File: config.mk
export PLATFORM = asap7
export DESIGN_NAME = control_unit
export DESIGN_NICKNAME = d
export VERILOG_FILES = /design/src/rtl/control_unit.sv
export SDC_FILE = /design/constraint.sdc
export NUM_CORES = 1
export LEC_CHECK = 0
export ABC_AREA = 0
export ABC_CLOCK_PERIOD_IN_PS = 130
export BUFFER_PORTS_ARGS = -buffer_cell BUFx2_ASAP7_75t_R
export CAP_MARGIN = 20
export CELL_PAD_IN_SITES_DETAIL_PLACEMENT = 0
export CELL_PAD_IN_SITES_GLOBAL_PLACEMENT = 1
export CORE_MARGIN = 1.2
export CORE_UTILIZATION = 28
export CORNER = BC
export CTS_CLUSTER_SIZE = 16
export DETAILED_ROUTE_END_ITERATION = 8
export PLACE_DENSITY = 0.72
export SLEW_MARGIN = 20
export SYNTH_ARGS = -nofsm -noshare
export SYNTH_HDL_FRONTEND = slang
export SYNTH_SLANG_ARGS = --single-unit
File: constraint.sdc
# times in ps, capacitances in fF
create_clock -name clk -period 130 [get_ports clk]
set_input_delay 13 -clock clk [delete_from_list [all_inputs] [get_ports clk]]
set_output_delay 13 -clock clk [all_outputs]
set_load 5 [all_outputs]
File: src/rtl/control_unit.sv
// control_unit: RV32I main decoder with run-control FSM (start, halt, illegal-opcode trap)
package control_unit_pkg;
  typedef enum logic [2:0] {SEL_REG = 3'd0, SEL_IMM = 3'd1, SEL_PC = 3'd2, SEL_ZERO = 3'd3, SEL_FOUR = 3'd4} alu_sel_t;
  typedef enum logic [1:0] {ALU_ADD = 2'd0, ALU_BRANCH = 2'd1, ALU_RTYPE = 2'd2, ALU_ITYPE = 2'd3} aluOp_t;
  typedef enum logic [6:0] {
    LTYPE = 7'b0000011, ITYPE = 7'b0010011, AUIPC = 7'b0010111, STYPE = 7'b0100011,
    RTYPE = 7'b0110011, LUI   = 7'b0110111, BTYPE = 7'b1100011, JALR  = 7'b1100111,
    JTYPE = 7'b1101111, HALT  = 7'b1111111
  } opCode_t;
endpackage

module control_unit
  import control_unit_pkg::*;
(
  input  logic       clk,
  input  logic       rst,
  input  logic [6:0] opCode,
  input  logic       enable,
  input  logic       startProcess,
  output logic       endProcess,
  output logic       error,
  output logic       jump,
  output logic       jumpReg,
  output logic       branch,
  output logic       memRead,
  output logic       memWrite,
  output logic       memtoReg,
  output logic       regWrite,
  output alu_sel_t   aluSrc1,
  output alu_sel_t   aluSrc2,
  output aluOp_t     aluOp
);
  typedef enum logic [1:0] {IDLE, RUN, DONE, ERR} state_t;
  state_t state;
  logic active, known;
  assign active = state == RUN && enable;
  always_comb begin
    known = 1'b1;
    {jump, jumpReg, branch, memRead, memWrite, memtoReg, regWrite} = '0;
    aluSrc1 = SEL_REG;
    aluSrc2 = SEL_REG;
    aluOp = ALU_ADD;
    case (opCode)
      LTYPE: begin {memRead, memtoReg, regWrite} = '1; aluSrc2 = SEL_IMM; end
      ITYPE: begin regWrite = 1'b1; aluSrc2 = SEL_IMM; aluOp = ALU_ITYPE; end
      AUIPC: begin regWrite = 1'b1; aluSrc1 = SEL_PC; aluSrc2 = SEL_IMM; end
      STYPE: begin memWrite = 1'b1; aluSrc2 = SEL_IMM; end
      RTYPE: begin regWrite = 1'b1; aluOp = ALU_RTYPE; end
      LUI:   begin regWrite = 1'b1; aluSrc1 = SEL_ZERO; aluSrc2 = SEL_IMM; end
      BTYPE: begin branch = 1'b1; aluOp = ALU_BRANCH; end
      JALR:  begin {jump, jumpReg, regWrite} = '1; aluSrc1 = SEL_PC; aluSrc2 = SEL_FOUR; end
      JTYPE: begin {jump, regWrite} = '1; aluSrc1 = SEL_PC; aluSrc2 = SEL_FOUR; end
      default: known = 1'b0;
    endcase
    // halt and illegal opcodes fall into default, so they also decode to idle strobes
    if (!active) begin
      {jump, jumpReg, branch, memRead, memWrite, memtoReg, regWrite} = '0;
      aluSrc1 = SEL_REG;
      aluSrc2 = SEL_REG;
      aluOp = ALU_ADD;
    end
  end
  always_ff @(posedge clk) begin
    if (rst) begin
      state <= IDLE;
      endProcess <= 1'b0;
      error <= 1'b0;
    end else begin
      case (state)
        IDLE, DONE: if (startProcess) begin state <= RUN; endProcess <= 1'b0; end
        RUN: if (enable && opCode == HALT) begin state <= DONE; endProcess <= 1'b1; end
             else if (enable && !known) begin state <= ERR; error <= 1'b1; end
        default: ;
      endcase
    end
  end
endmodule

=== Yosys cells after proc, flatten, opt, wreduce, memory -nomap -nowiden ===
Cells that the tools add are included.

* Input bits: 11
* Logic and storage cells: 60
* Output and inout bits: 17
* Register bits after elaboration: 4

* Reduce and logical (&&, ||, !) cells: 15
* Muxes and demuxes: 26
* Bitwise logic cells: 1
* Equality and inequality tests: 15

{| class="wikitable"
|+ Operators by type and width
! kind !! number
|-
| $eq A7 B7 Y1 const B || 4
|-
| $eq A7 B6 Y1 const B || 3
|-
| $mux W1 || 15
|-
| $eq A7 B5 Y1 const B || 2
|-
| $reduce_and A3 Y1 || 3
|-
| $reduce_or A9 Y1 || 1
|-
| $mux W2 || 4
|-
| $pmux W2 S2 || 2
|-
| $eq A7 B2 Y1 const B || 1
|-
| $reduce_or A7 Y1 || 1
|-
| $mux W3 || 2
|-
| $pmux W2 S3 || 1
|-
| $pmux W3 S2 || 1
|-
| $reduce_or A5 Y1 || 1
|-
| $reduce_or A2 Y1 || 2
|-
| $logic_and A1 B1 Y1 || 3
|-
| $ne A3 B1 Y1 const B || 1
|-
| $reduce_or A3 Y1 || 1
|-
| $eq A2 B1 Y1 const B || 1
|-
| $eq A2 B2 Y1 const B || 1
|-
| $logic_not A2 Y1 || 1
|-
| $ne A2 B1 Y1 const B || 1
|-
| $ne A2 B2 Y1 const B || 1
|-
| $pmux W1 S2 || 1
|-
| other kinds (3) || 3
|}

=== Depth between registers and ports, before layout ===
Gate-level depths: netlist of run 1.

* Depth in word-level cells: 8
* Mapped depth: 5
* Gate-level depth less buffers: 4

=== Least setup slack after synthesis of run 1 ===
Ideal clock, no wire load.

* Path type: reg2out
* Start: register state[0]
* End: output port aluSrc1[1]
* Setup slack: -34.8 ps
* Stages on the path, launching flop included: 6
* Required time: 117.0 ps
* Buffers on the path: 1
* Arrival time: 151.8 ps
* Path through: DFFHQNx1 > INVx2 > AND3x1 > BUFx6f > AND4x2 > OR2x2

* Cells in the longest elaborated chain, start to end: 3

{| class="wikitable"
|+ RTL lines
! what !! RTL line !! RTL
|-
| from (decl) || 34 || <nowiki>state_t state;</nowiki>
|-
| from (signal assigned) || 65 || <nowiki>state <= IDLE;</nowiki>
|-
| from (signal assigned) || 70 || <nowiki>IDLE, DONE: if (startProcess) begin state <= RUN; endProcess <= 1'b0; end</nowiki>
|-
| from (signal assigned) || 71 || <nowiki>RUN: if (enable && opCode == HALT) begin state <= DONE; endProcess <= 1'b1; end</nowiki>
|-
| $eq A2 B1 Y1 || 36 || <nowiki>assign active = state == RUN && enable;</nowiki>
|-
| $logic_and A1 B1 Y1 || 36 ||
|-
| $mux W3 || 56 || <nowiki>if (!active) begin</nowiki>
|-
| to (decl) || 29 || <nowiki>output alu_sel_t aluSrc1,</nowiki>
|}

Every way passes these cells.

=== Final worst setup path of run 1 ===
Same ends and word-level chain as after synthesis.

==> impl_metrics.tcl, run 1 <==
set metrics [dict create \
    status "finished with violations" \
    violations "setup timing" \
    synth_most_common_cell "INVx1" \
    die_area_sq_um 50.7 \
    min_to "endProcess$_SDFFE_PP0P_" \
    num_rows 16 \
    fp.dieH_um 7.12 \
    r2r-end "error$_SDFFE_PP0P_" \
    seqCellArea_sq_um 1.17 \
    routed-wl-m4_um 16 \
    critPathKind "reg -> out" \
    route.m3.wl_um 70 \
    dp_hpwl_um 145 \
    setup_violations 13 \
    final.min_clock_period_ps 173 \
    power_leakage_uw 0.00880 \
    area_delta_synth_final_pct 86.2 \
    drt-vias-per-instance 5.15 \
    worstMarginPinSlew_ps 26.7 \
    worst_slack_ps -42.7 \
    route.vias.total 690 \
    max-vdd-ir-drop_uv 5210 \
    drtIter0Drc 8 \
    port_buffers 25 \
    root_buffer "BUFx2" \
    nNetsFinal 115 \
    core_sq_um 20.1 \
    numCtsBuffers 3 \
    netlist_instances 59 \
    critPathLaunchType "register" \
    clk_path_buf_depth 2 \
    crit_path_end_kind "output pin" \
    multi_input_area_sq_um 4.59 \
    timing.final.hold_violations 0 \
    timing.rr.start "state[0]$_SDFFE_PP0P_" \
    fmax_ghz 5.79 \
    hold_path_depth 3 \
    diodes 0 \
    htreeDepth 1 \
    yosysTopAreaCell "DFFHQNx1" \
    async_flop_share_pct 0 \
    place_congestion 0.451 \
    slew_headroom_pct 91.7 \
    first_pass_iters 2 \
    grt_usage_pct 4.12 \
    ys.flop_type "DFFHQNx1" \
    yosysTopAreaCellShare_pct 18.7 \
    wl_m2_um 67 \
    grt_pass1_vias 647 \
    ant_nets 0 \
    grt.overflow.total 0 \
    cts.sinks 4 \
    utilization_pct 57.9 \
    fin_skew_ps 0.0350 \
    rsz0062_at_grt "yes" \
    hp-class "in -> reg" \
    topRoutingLayerUsed "M5" \
    nFillCells 126 \
    worstHoldStart "rst" \
    die_x_um 7.12 \
    slew_viol_final 0 \
    drt-total-wl_um 166 \
    critPathMaxFanout 7 \
    drc_errors 0 \
    reg2reg_depth 4 \
    syn_area_sq_um 6.24 \
    cts_tree "built" \
    fin_crit_sh_pct 133 \
    grt_max_degree 8 \
    yosys-top-cells-area "DFFHQNx1 (19%), AND3x1 (11%), AND4x2 (7.5%)" \
    wl_per_cell_um 1.24 \
    ys_seq_area_share_pct 18.7 \
    ios 28 \
    initial_core_util_pct 31.1 \
    synth-warning-count 1 \
    p_per_area_mw_per_mm2 13200 \
    ys_ff_latch 4 \
    r2r_slack_ps 6 \
    grt_pass1_wl_um 264 \
    crit_arrival_ps 160 \
    synthTopCellsByCount "INVx1 (9), AND3x1 (8), AND2x2 (5)" \
    final.setup.tns_ps -433 \
    path_clk_slew_ps 8 \
    netlist-cell-type-count 24 \
    drive_above_1_share_pct 71.6 \
    drv_cap 0 \
    insertion_delay_ps 25 \
    cp.required_ps 117 \
    avgSynthCellArea_sq_um 0.106 \
]
## critical path, cell delays in order, from the launching register on
cell and delay [ps]:
DFFHQNx1 39, INVx2 10, AND3x4 25, AND4x2 29, OR2x6 17, BUFx6f 13
## sequential cells by signal, summed over array words and instances, names as in the netlist
register    flops
error           1
endProcess      1
state           2
## worst max-delay path by stage
stage,start,end,slack [ps],cells past startpoint
after floorplan,state[0]$_SDFFE_PP0P_,aluSrc1[1],-32,5
after global placement,state[0]$_SDFFE_PP0P_,aluSrc1[1],-33,5
after detailed placement,state[0]$_SDFFE_PP0P_,aluSrc1[1],-35,5
after CTS,state[0]$_SDFFE_PP0P_,aluSrc1[1],-43,5
after global routing,state[0]$_SDFFE_PP0P_,aluSrc1[1],-47,5
final,state[0]$_SDFFE_PP0P_,aluSrc1[1],-43,5
## where the power goes
part / leakage [uW] / total, uW / internal (uW) / switching [uW]
registers: 0.000648 / 51.2 / 49.8 / 1.45
clock network: 0.000130 / 49.0 / 30.4 / 18.6
logic: 0.00802 / 53.6 / 26.2 / 27.4
total: 0.00880 / 154 / 106 / 47.4
## area by class of cell
class	instances	share of cell area [%]
inverter	10	3.89
sequential	4	10.0
tap	32	8.03
multi-input combinational	39	39.5
timing repair buffer	44	35.9
tie	2	0.753
clock buffer	3	1.88
## layout by cell type (no fill, tap or decap)
cell | netlist | final
AND2x2 | 5 | 4
AND2x4 | 0 | 1
AND3x1 | 8 | 3
AND3x2 | 1 | 4
AND3x4 | 1 | 3
AND4x1 | 1 | 1
AND4x2 | 4 | 4
AO21x1 | 3 | 2
AO21x2 | 0 | 1
AO31x2 | 1 | 1
AO32x1 | 2 | 1
AO32x2 | 0 | 1
AOI211x1 | 1 | 1
AOI21x1 | 3 | 3
BUFx2 | 4 | 17
BUFx3 | 0 | 19
BUFx4f | 0 | 4
BUFx6f | 1 | 7
DFFHQNx1 | 4 | 4
INVx1 | 9 | 9
INVx2 | 1 | 1
NAND2x1 | 1 | 1
NOR2x1 | 1 | 1
OA211x2 | 1 | 1
OA21x2 | 3 | 3
OR2x6 | 0 | 1
OR3x1 | 1 | 1
OR3x2 | 1 | 1
TIELOx1 | 1 | 2
## routing by layer
| metal | GRT usage, % | vias to the layer above |
|---|---|---|
| M7 | 0 | - |
| M6 | 0 | 0 |
| M5 | 2.31 | 0 |
| M4 | 2.92 | 14 |
| M3 | 6.80 | 41 |
| M2 | 8.41 | 347 |
| M1 | - | 288 |
## metrics by stage
stage	area, sq um	total power (uW)	setup slack, ps	hold WS [ps]	cells
floorplan	6.53	79.8	-32.2	7.73	60
global placement	10.1	102	-33.2	23.2	127
detailed placement	10.1	102	-34.6	23.5	127
CTS	11.4	154	-42.5	7.12	133
global route	11.6	160	-46.5	7.19	134
finish	11.6	154	-42.7	7.21	134
## logic make-up after synthesis
kind of cell / synth area share, %
AOI/OAI and AO/OA: 26.9
and+or+nand+nor: 39.5
buffers and inverters: 14.3
other: 0.701
DFF: 18.7
## timing repair
action,CTS,global route
resized for setup,31,3
setup buffers,2,1
setup endpoints to repair,13,13
hold buffers,1,0
endpoints found under the hold margin,1,0
pin swaps,4,1
No activity file was read; power rests on OpenSTA's default activity.
==> run 2: changes to the inputs <==
--- a/config.mk
+++ b/config.mk
@@ -17,6 +17,7 @@
 export CTS_CLUSTER_SIZE = 16
 export DETAILED_ROUTE_END_ITERATION = 8
 export PLACE_DENSITY = 0.72
+export SKIP_CTS_REPAIR_TIMING = 1
 export SLEW_MARGIN = 20
 export SYNTH_ARGS = -nofsm -noshare
 export SYNTH_HDL_FRONTEND = slang
==> run 2 against run 1 <==
Die area unchanged. Register-to-register slack about the same. Routed wire length down 4.2%. Clock skew about the same. Sequential share of layout area up 0.37 points. Total power down 0.45%. The flow still finishes with violations (setup timing). Hold slack better by 0.18 ps.
==> impl_metrics.tcl, run 2 (synthesized netlist as in run 1, its figures left out) <==
set metrics [dict create \
    worstMarginPinSlew_ps 26.2 \
    worst_slack_ps -42.8 \
    hold_path_depth 3 \
    power_leakage_uw 0.00828 \
    timing.final.hold_violations 0 \
    ios 28 \
    die_area_sq_um 50.7 \
    final_cell_mix "BUFx2 (18), BUFx3 (18), INVx1 (9), AND3x2 (5), BUFx6f (5)" \
    grt.overflow.total 0 \
    worstHoldStart "rst" \
    critPathKind "reg -> out" \
    htreeDepth 1 \
    grt_usage_pct 4.04 \
    fp.dieH_um 7.12 \
    violations "setup timing" \
    topRoutingLayerUsed "M5" \
    drc_errors 0 \
    ant_nets 0 \
    min_to "endProcess$_SDFFE_PP0P_" \
    slew_viol_final 0 \
    p_comb_share_pct 34.6 \
    grt_max_degree 9 \
    critPathSlowestCell "DFFHQNx1" \
    dp_hpwl_um 145 \
    place_congestion 0.451 \
    slew_headroom_pct 91.8 \
    setup_violations 13 \
    drive_above_1_share_pct 71.0 \
    drt-vias-per-instance 5.08 \
    route.m3.wl_um 64 \
    path_clk_slew_ps 8 \
    nNetsFinal 113 \
    drt-total-wl_um 159 \
    path_cells "INVx2 > AND3x4 > AND4x2 > OR2x6 > BUFx6f" \
    p_sw_share_pct 30.6 \
    r2r_slack_ps 6 \
    clkPwrFrac_pct 31.9 \
    fin_crit_sh_pct 133 \
    top_regs "state (2), endProcess (1), error (1)" \
    largest_reg_flops 2 \
    final.min_clock_period_ps 173 \
    dpl.cell_count 127 \
    nFillCells 129 \
    max-vdd-ir-drop_uv 5190 \
    fin_skew_ps 0.0593 \
    drv_cap 0 \
    num_rows 16 \
    routed-wl-m4_um 18 \
    reg2reg_depth 4 \
    holdWs_ps 7.40 \
    insertion_delay_ps 25 \
    placed_area_sq_um 10.1 \
    status "finished with violations" \
    wl_m2_um 63 \
    final_area_sq_um 11.2 \
    grt_pass1_wl_um 257 \
    utilization_pct 55.9 \
    grt_pass1_vias 635 \
    first_pass_iters 2 \
    drtIter0Drc 29 \
    area_delta_synth_final_pct 79.7 \
    crit_arrival_ps 160 \
    crit_path_end_kind "output pin" \
    cts.sinks 4 \
    timing.rr.start "state[0]$_SDFFE_PP0P_" \
    p_seq_share_pct 33.5 \
    cts_tree "built" \
    p_per_area_mw_per_mm2 13700 \
    numCtsBuffers 3 \
    fmax_ghz 5.79 \
    netSwitchingPower_uw 46.9 \
    cp.required_ps 117 \
    hp-class "in -> reg" \
    diodes 0 \
    critPathMaxFanout 7 \
    route.vias.total 670 \
    cpPeakStageDelay_ps 39 \
    rsz0062_at_grt "yes" \
    port_buffers 25 \
    fin_cells 132 \
    core_sq_um 20.1 \
    initial_core_util_pct 31.1 \
    clk_path_buf_depth 2 \
    die_x_um 7.12 \
    pre_cts_ws_ps -34.6 \
    critPathLaunchType "register" \
    root_buffer "BUFx2" \
    top_register "state" \
    r2r-end "error$_SDFFE_PP0P_" \
    intPower_uw 106 \
    wl_per_cell_um 1.20 \
]
-- run 2: cell count changes in the layout (fill, tap and decap cells not counted) --
cell | before | now
BUFx3 | 19 | 18
BUFx2 | 17 | 18
AND3x4 | 3 | 2
BUFx6f | 7 | 5
AND3x2 | 4 | 5
-- run 2: power by group through the flow --
stage / Clock, uW / Sequential (uW) / Combinational [uW]
2_1_floorplan: 0 / 52.7 / 27.1
3_3_place_gp: 0 / 52.0 / 49.8
3_5_place_dp: 0 / 52.0 / 50.0
4_1_cts: 49.8 / 51.1 / 50.0
5_1_grt: 52.2 / 51.3 / 55.6
6_report: 48.8 / 51.2 / 53.0
-- run 2: area by class of cell --
| class | instances | area, sq um | share of cell area (%) |
|---|---|---|---|
| timing repair buffer | 42 | 3.86 | 34.5 |
| sequential | 4 | 1.17 | 10.4 |
| inverter | 10 | 0.452 | 4.03 |
| tie | 2 | 0.0875 | 0.780 |
| clock buffer | 3 | 0.219 | 1.95 |
| tap | 32 | 0.933 | 8.32 |
| multi-input combinational | 39 | 4.49 | 40.1 |
-- run 2: how the worst max path moves through the flow --
stage | depth (start not counted) | to | slack, ps | from
final | 5 | aluSrc1[1] | -43 | state[0]$_SDFFE_PP0P_
after global routing | 5 | aluSrc1[1] | -47 | state[0]$_SDFFE_PP0P_
after CTS | 5 | aluSrc1[1] | -62 | state[0]$_SDFFE_PP0P_
after detailed placement | 5 | aluSrc1[1] | -35 | state[0]$_SDFFE_PP0P_
after global placement | 5 | aluSrc1[1] | -33 | state[0]$_SDFFE_PP0P_
after floorplan | 5 | aluSrc1[1] | -32 | state[0]$_SDFFE_PP0P_
-- run 2: metal layers --
metal | track usage (%) | up-vias
M6 | 0 | 0
M5 | 2.31 | 0
M1 | - | 284
M2 | 8.27 | 331
M4 | 2.83 | 14
M7 | 0 | -
M3 | 6.61 | 41
-- run 2: per-stage QoR --
stage	total power (uW)	setup TNS, ps
finish	153	-415
global route	159	-474
CTS	151	-602
detailed placement	102	-283
global placement	102	-268
floorplan	79.8	-179
-- run 2: critical path, delay by kind of cell (launching register included) --
family                 cells  cell delay [ps]
buffers and inverters      2               23
DFF                        1               39
and+or+nand+nor            3               71
==> run 3: changes to the inputs <==
--- a/config.mk
+++ b/config.mk
@@ -16,7 +16,7 @@
 export CORNER = BC
 export CTS_CLUSTER_SIZE = 16
 export DETAILED_ROUTE_END_ITERATION = 8
-export PLACE_DENSITY = 0.72
+export PLACE_DENSITY = 0.71
 export SKIP_CTS_REPAIR_TIMING = 1
 export SLEW_MARGIN = 20
 export SYNTH_ARGS = -nofsm -noshare
==> run 3 against run 2 <==
The flow still finishes with violations (setup timing). Global-route usage fell by 0.33 points. Setup slack got worse by 10 ps. Combinational power down 4.9%. Die area unchanged. Utilization down 0.94 points. Non-clock buffer count is 2 lower. Clock skew rose by 0.78 ps. Largest power group is now registers.
==> impl_metrics.tcl, run 3 (synthesized netlist as in run 1, its figures left out) <==
set metrics [dict create \
    top_regs "state (2), endProcess (1), error (1)" \
    final.min_clock_period_ps 183 \
    dp_hpwl_um 139 \
    clk_path_buf_depth 2 \
    violations "setup timing" \
    critPathSlowestCell "DFFHQNx2" \
    core_sq_um 20.1 \
    grt_pass1_wl_um 244 \
    final_cell_mix "BUFx2 (19), BUFx3 (15), INVx1 (9), BUFx6f (5)" \
    path_clk_slew_ps 7 \
    initial_core_util_pct 31.1 \
    worst_slack_ps -53.2 \
    grt_max_degree 9 \
    timing.final.hold_violations 0 \
    nFillCells 115 \
    fmax_ghz 5.46 \
    p_per_area_mw_per_mm2 13700 \
    critPathLaunchType "register" \
    grt_usage_pct 3.70 \
    grt.overflow.total 0 \
    final.setup.tns_ps -571 \
    worst-path-buf-inv 2 \
    grt_pass1_vias 641 \
    ant_nets 0 \
    hp-class "in -> reg" \
    num_rows 16 \
    drt-total-wl_um 151 \
    path_cells "INVx2 > AND3x4 > AND4x2 > OR2x6 > BUFx6f" \
    cts.sinks 4 \
    critPathKind "reg -> out" \
    largest_reg_flops 2 \
    wl_per_cell_um 1.16 \
    root_buffer "BUFx2" \
    place_congestion 0.460 \
    rsz0062_at_grt "yes" \
    insertion_delay_ps 25 \
    cpPeakStageDelay_ps 48 \
    htreeDepth 1 \
    nNetsFinal 111 \
    drtIter0Drc 2 \
    fin_crit_sh_pct 141 \
    status "finished with violations" \
    ios 28 \
    drt-vias-per-instance 4.82 \
    top_register "state" \
    drv_cap 0 \
    worstMarginPinSlew_ps 30.3 \
    crit_family "simple AND/OR/NAND/NOR gates" \
    crit_arrival_ps 170 \
    die_x_um 7.12 \
    drc_errors 0 \
    slew_headroom_pct 90.5 \
    route.vias.total 626 \
    area_delta_synth_final_pct 76.6 \
    critPathMaxFanout 7 \
    first_pass_iters 4 \
    power_uw 151 \
    port_buffers 25 \
    slew_viol_final 0 \
    drive_above_1_share_pct 70.4 \
    die_area_sq_um 50.7 \
    crit_path_end_kind "output pin" \
    cts_tree "built" \
    fp.dieH_um 7.12 \
    final_area_sq_um 11.0 \
    max-vdd-ir-drop_uv 6480 \
    layout_commonest_cell "BUFx2" \
    placed_area_sq_um 9.96 \
    setup_violations 13 \
    numCtsBuffers 3 \
    cp.required_ps 117 \
    pre_cts_ws_ps -45.8 \
    diodes 0 \
    fin_skew_ps 0.837 \
    power_leakage_uw 0.00808 \
]
-- run 3: cell types whose count changed in the layout (fill, tap and decap cells not counted), sizes merged --
| cell | before | now |
|---|---|---|
| BUF | 45 | 43 |
-- run 3: worst paths after layout --
| path | slack [ps] | end | start | depth (start not counted) |
|---|---|---|---|---|
| max reg2reg | 2 | state[1]$_SDFFE_PP0P_ | state[0]$_SDFFE_PP0P_ | 4 |
| min reg2reg | 44 | error$_SDFFE_PP0P_ | error$_SDFFE_PP0P_ | 2 |
| min | 8 | endProcess$_SDFFE_PP0P_ | rst | 3 |
| max | -53 | aluSrc1[1] | state[0]$_SDFFE_PP0P_ | 5 |
-- run 3: cell type report --
| type | instances | area [sq um] | area share (%) |
|---|---|---|---|
| flip-flops and latches | 4 | 1.18 | 10.7 |
| tie cells | 2 | 0.0875 | 0.794 |
| repair buffers | 40 | 3.67 | 33.3 |
| inverters | 10 | 0.452 | 4.10 |
| multi-input cells | 39 | 4.48 | 40.6 |
| clock buffers | 3 | 0.219 | 1.98 |
| well taps | 32 | 0.933 | 8.47 |
-- run 3: report_power, final --
group          internal [uW]  switching [uW]  total (uW)
registers               50.1            2.26        52.3
logic                   24.8            25.6        50.4
clock network           30.3            18.3        48.7
-- run 3: worst min-delay path, stage by stage --
cell	delay, ps
BUFx2	10
BUFx2	14
AOI21x1	6
-- run 3: stage by stage --
step	std cells	utilization, %	hold slack (ps)
global placement	125	49.6	23.2
finish	130	54.9	7.62
floorplan	60	-	7.73
global route	130	54.9	7.47
detailed placement	125	49.6	23.1
CTS	128	50.7	-3.90
-- run 3: per-layer routing --
metal	share of wire [%]	up-vias	wire length, um	GRT usage (%)
M1	-	280	-	-
M2	40	295	61	7.62
M3	41	36	62	6.05
M4	11	15	16	2.17
M5	7.9	0	12	2.56
M6	0	0	0	0
M7	0	-	0	0
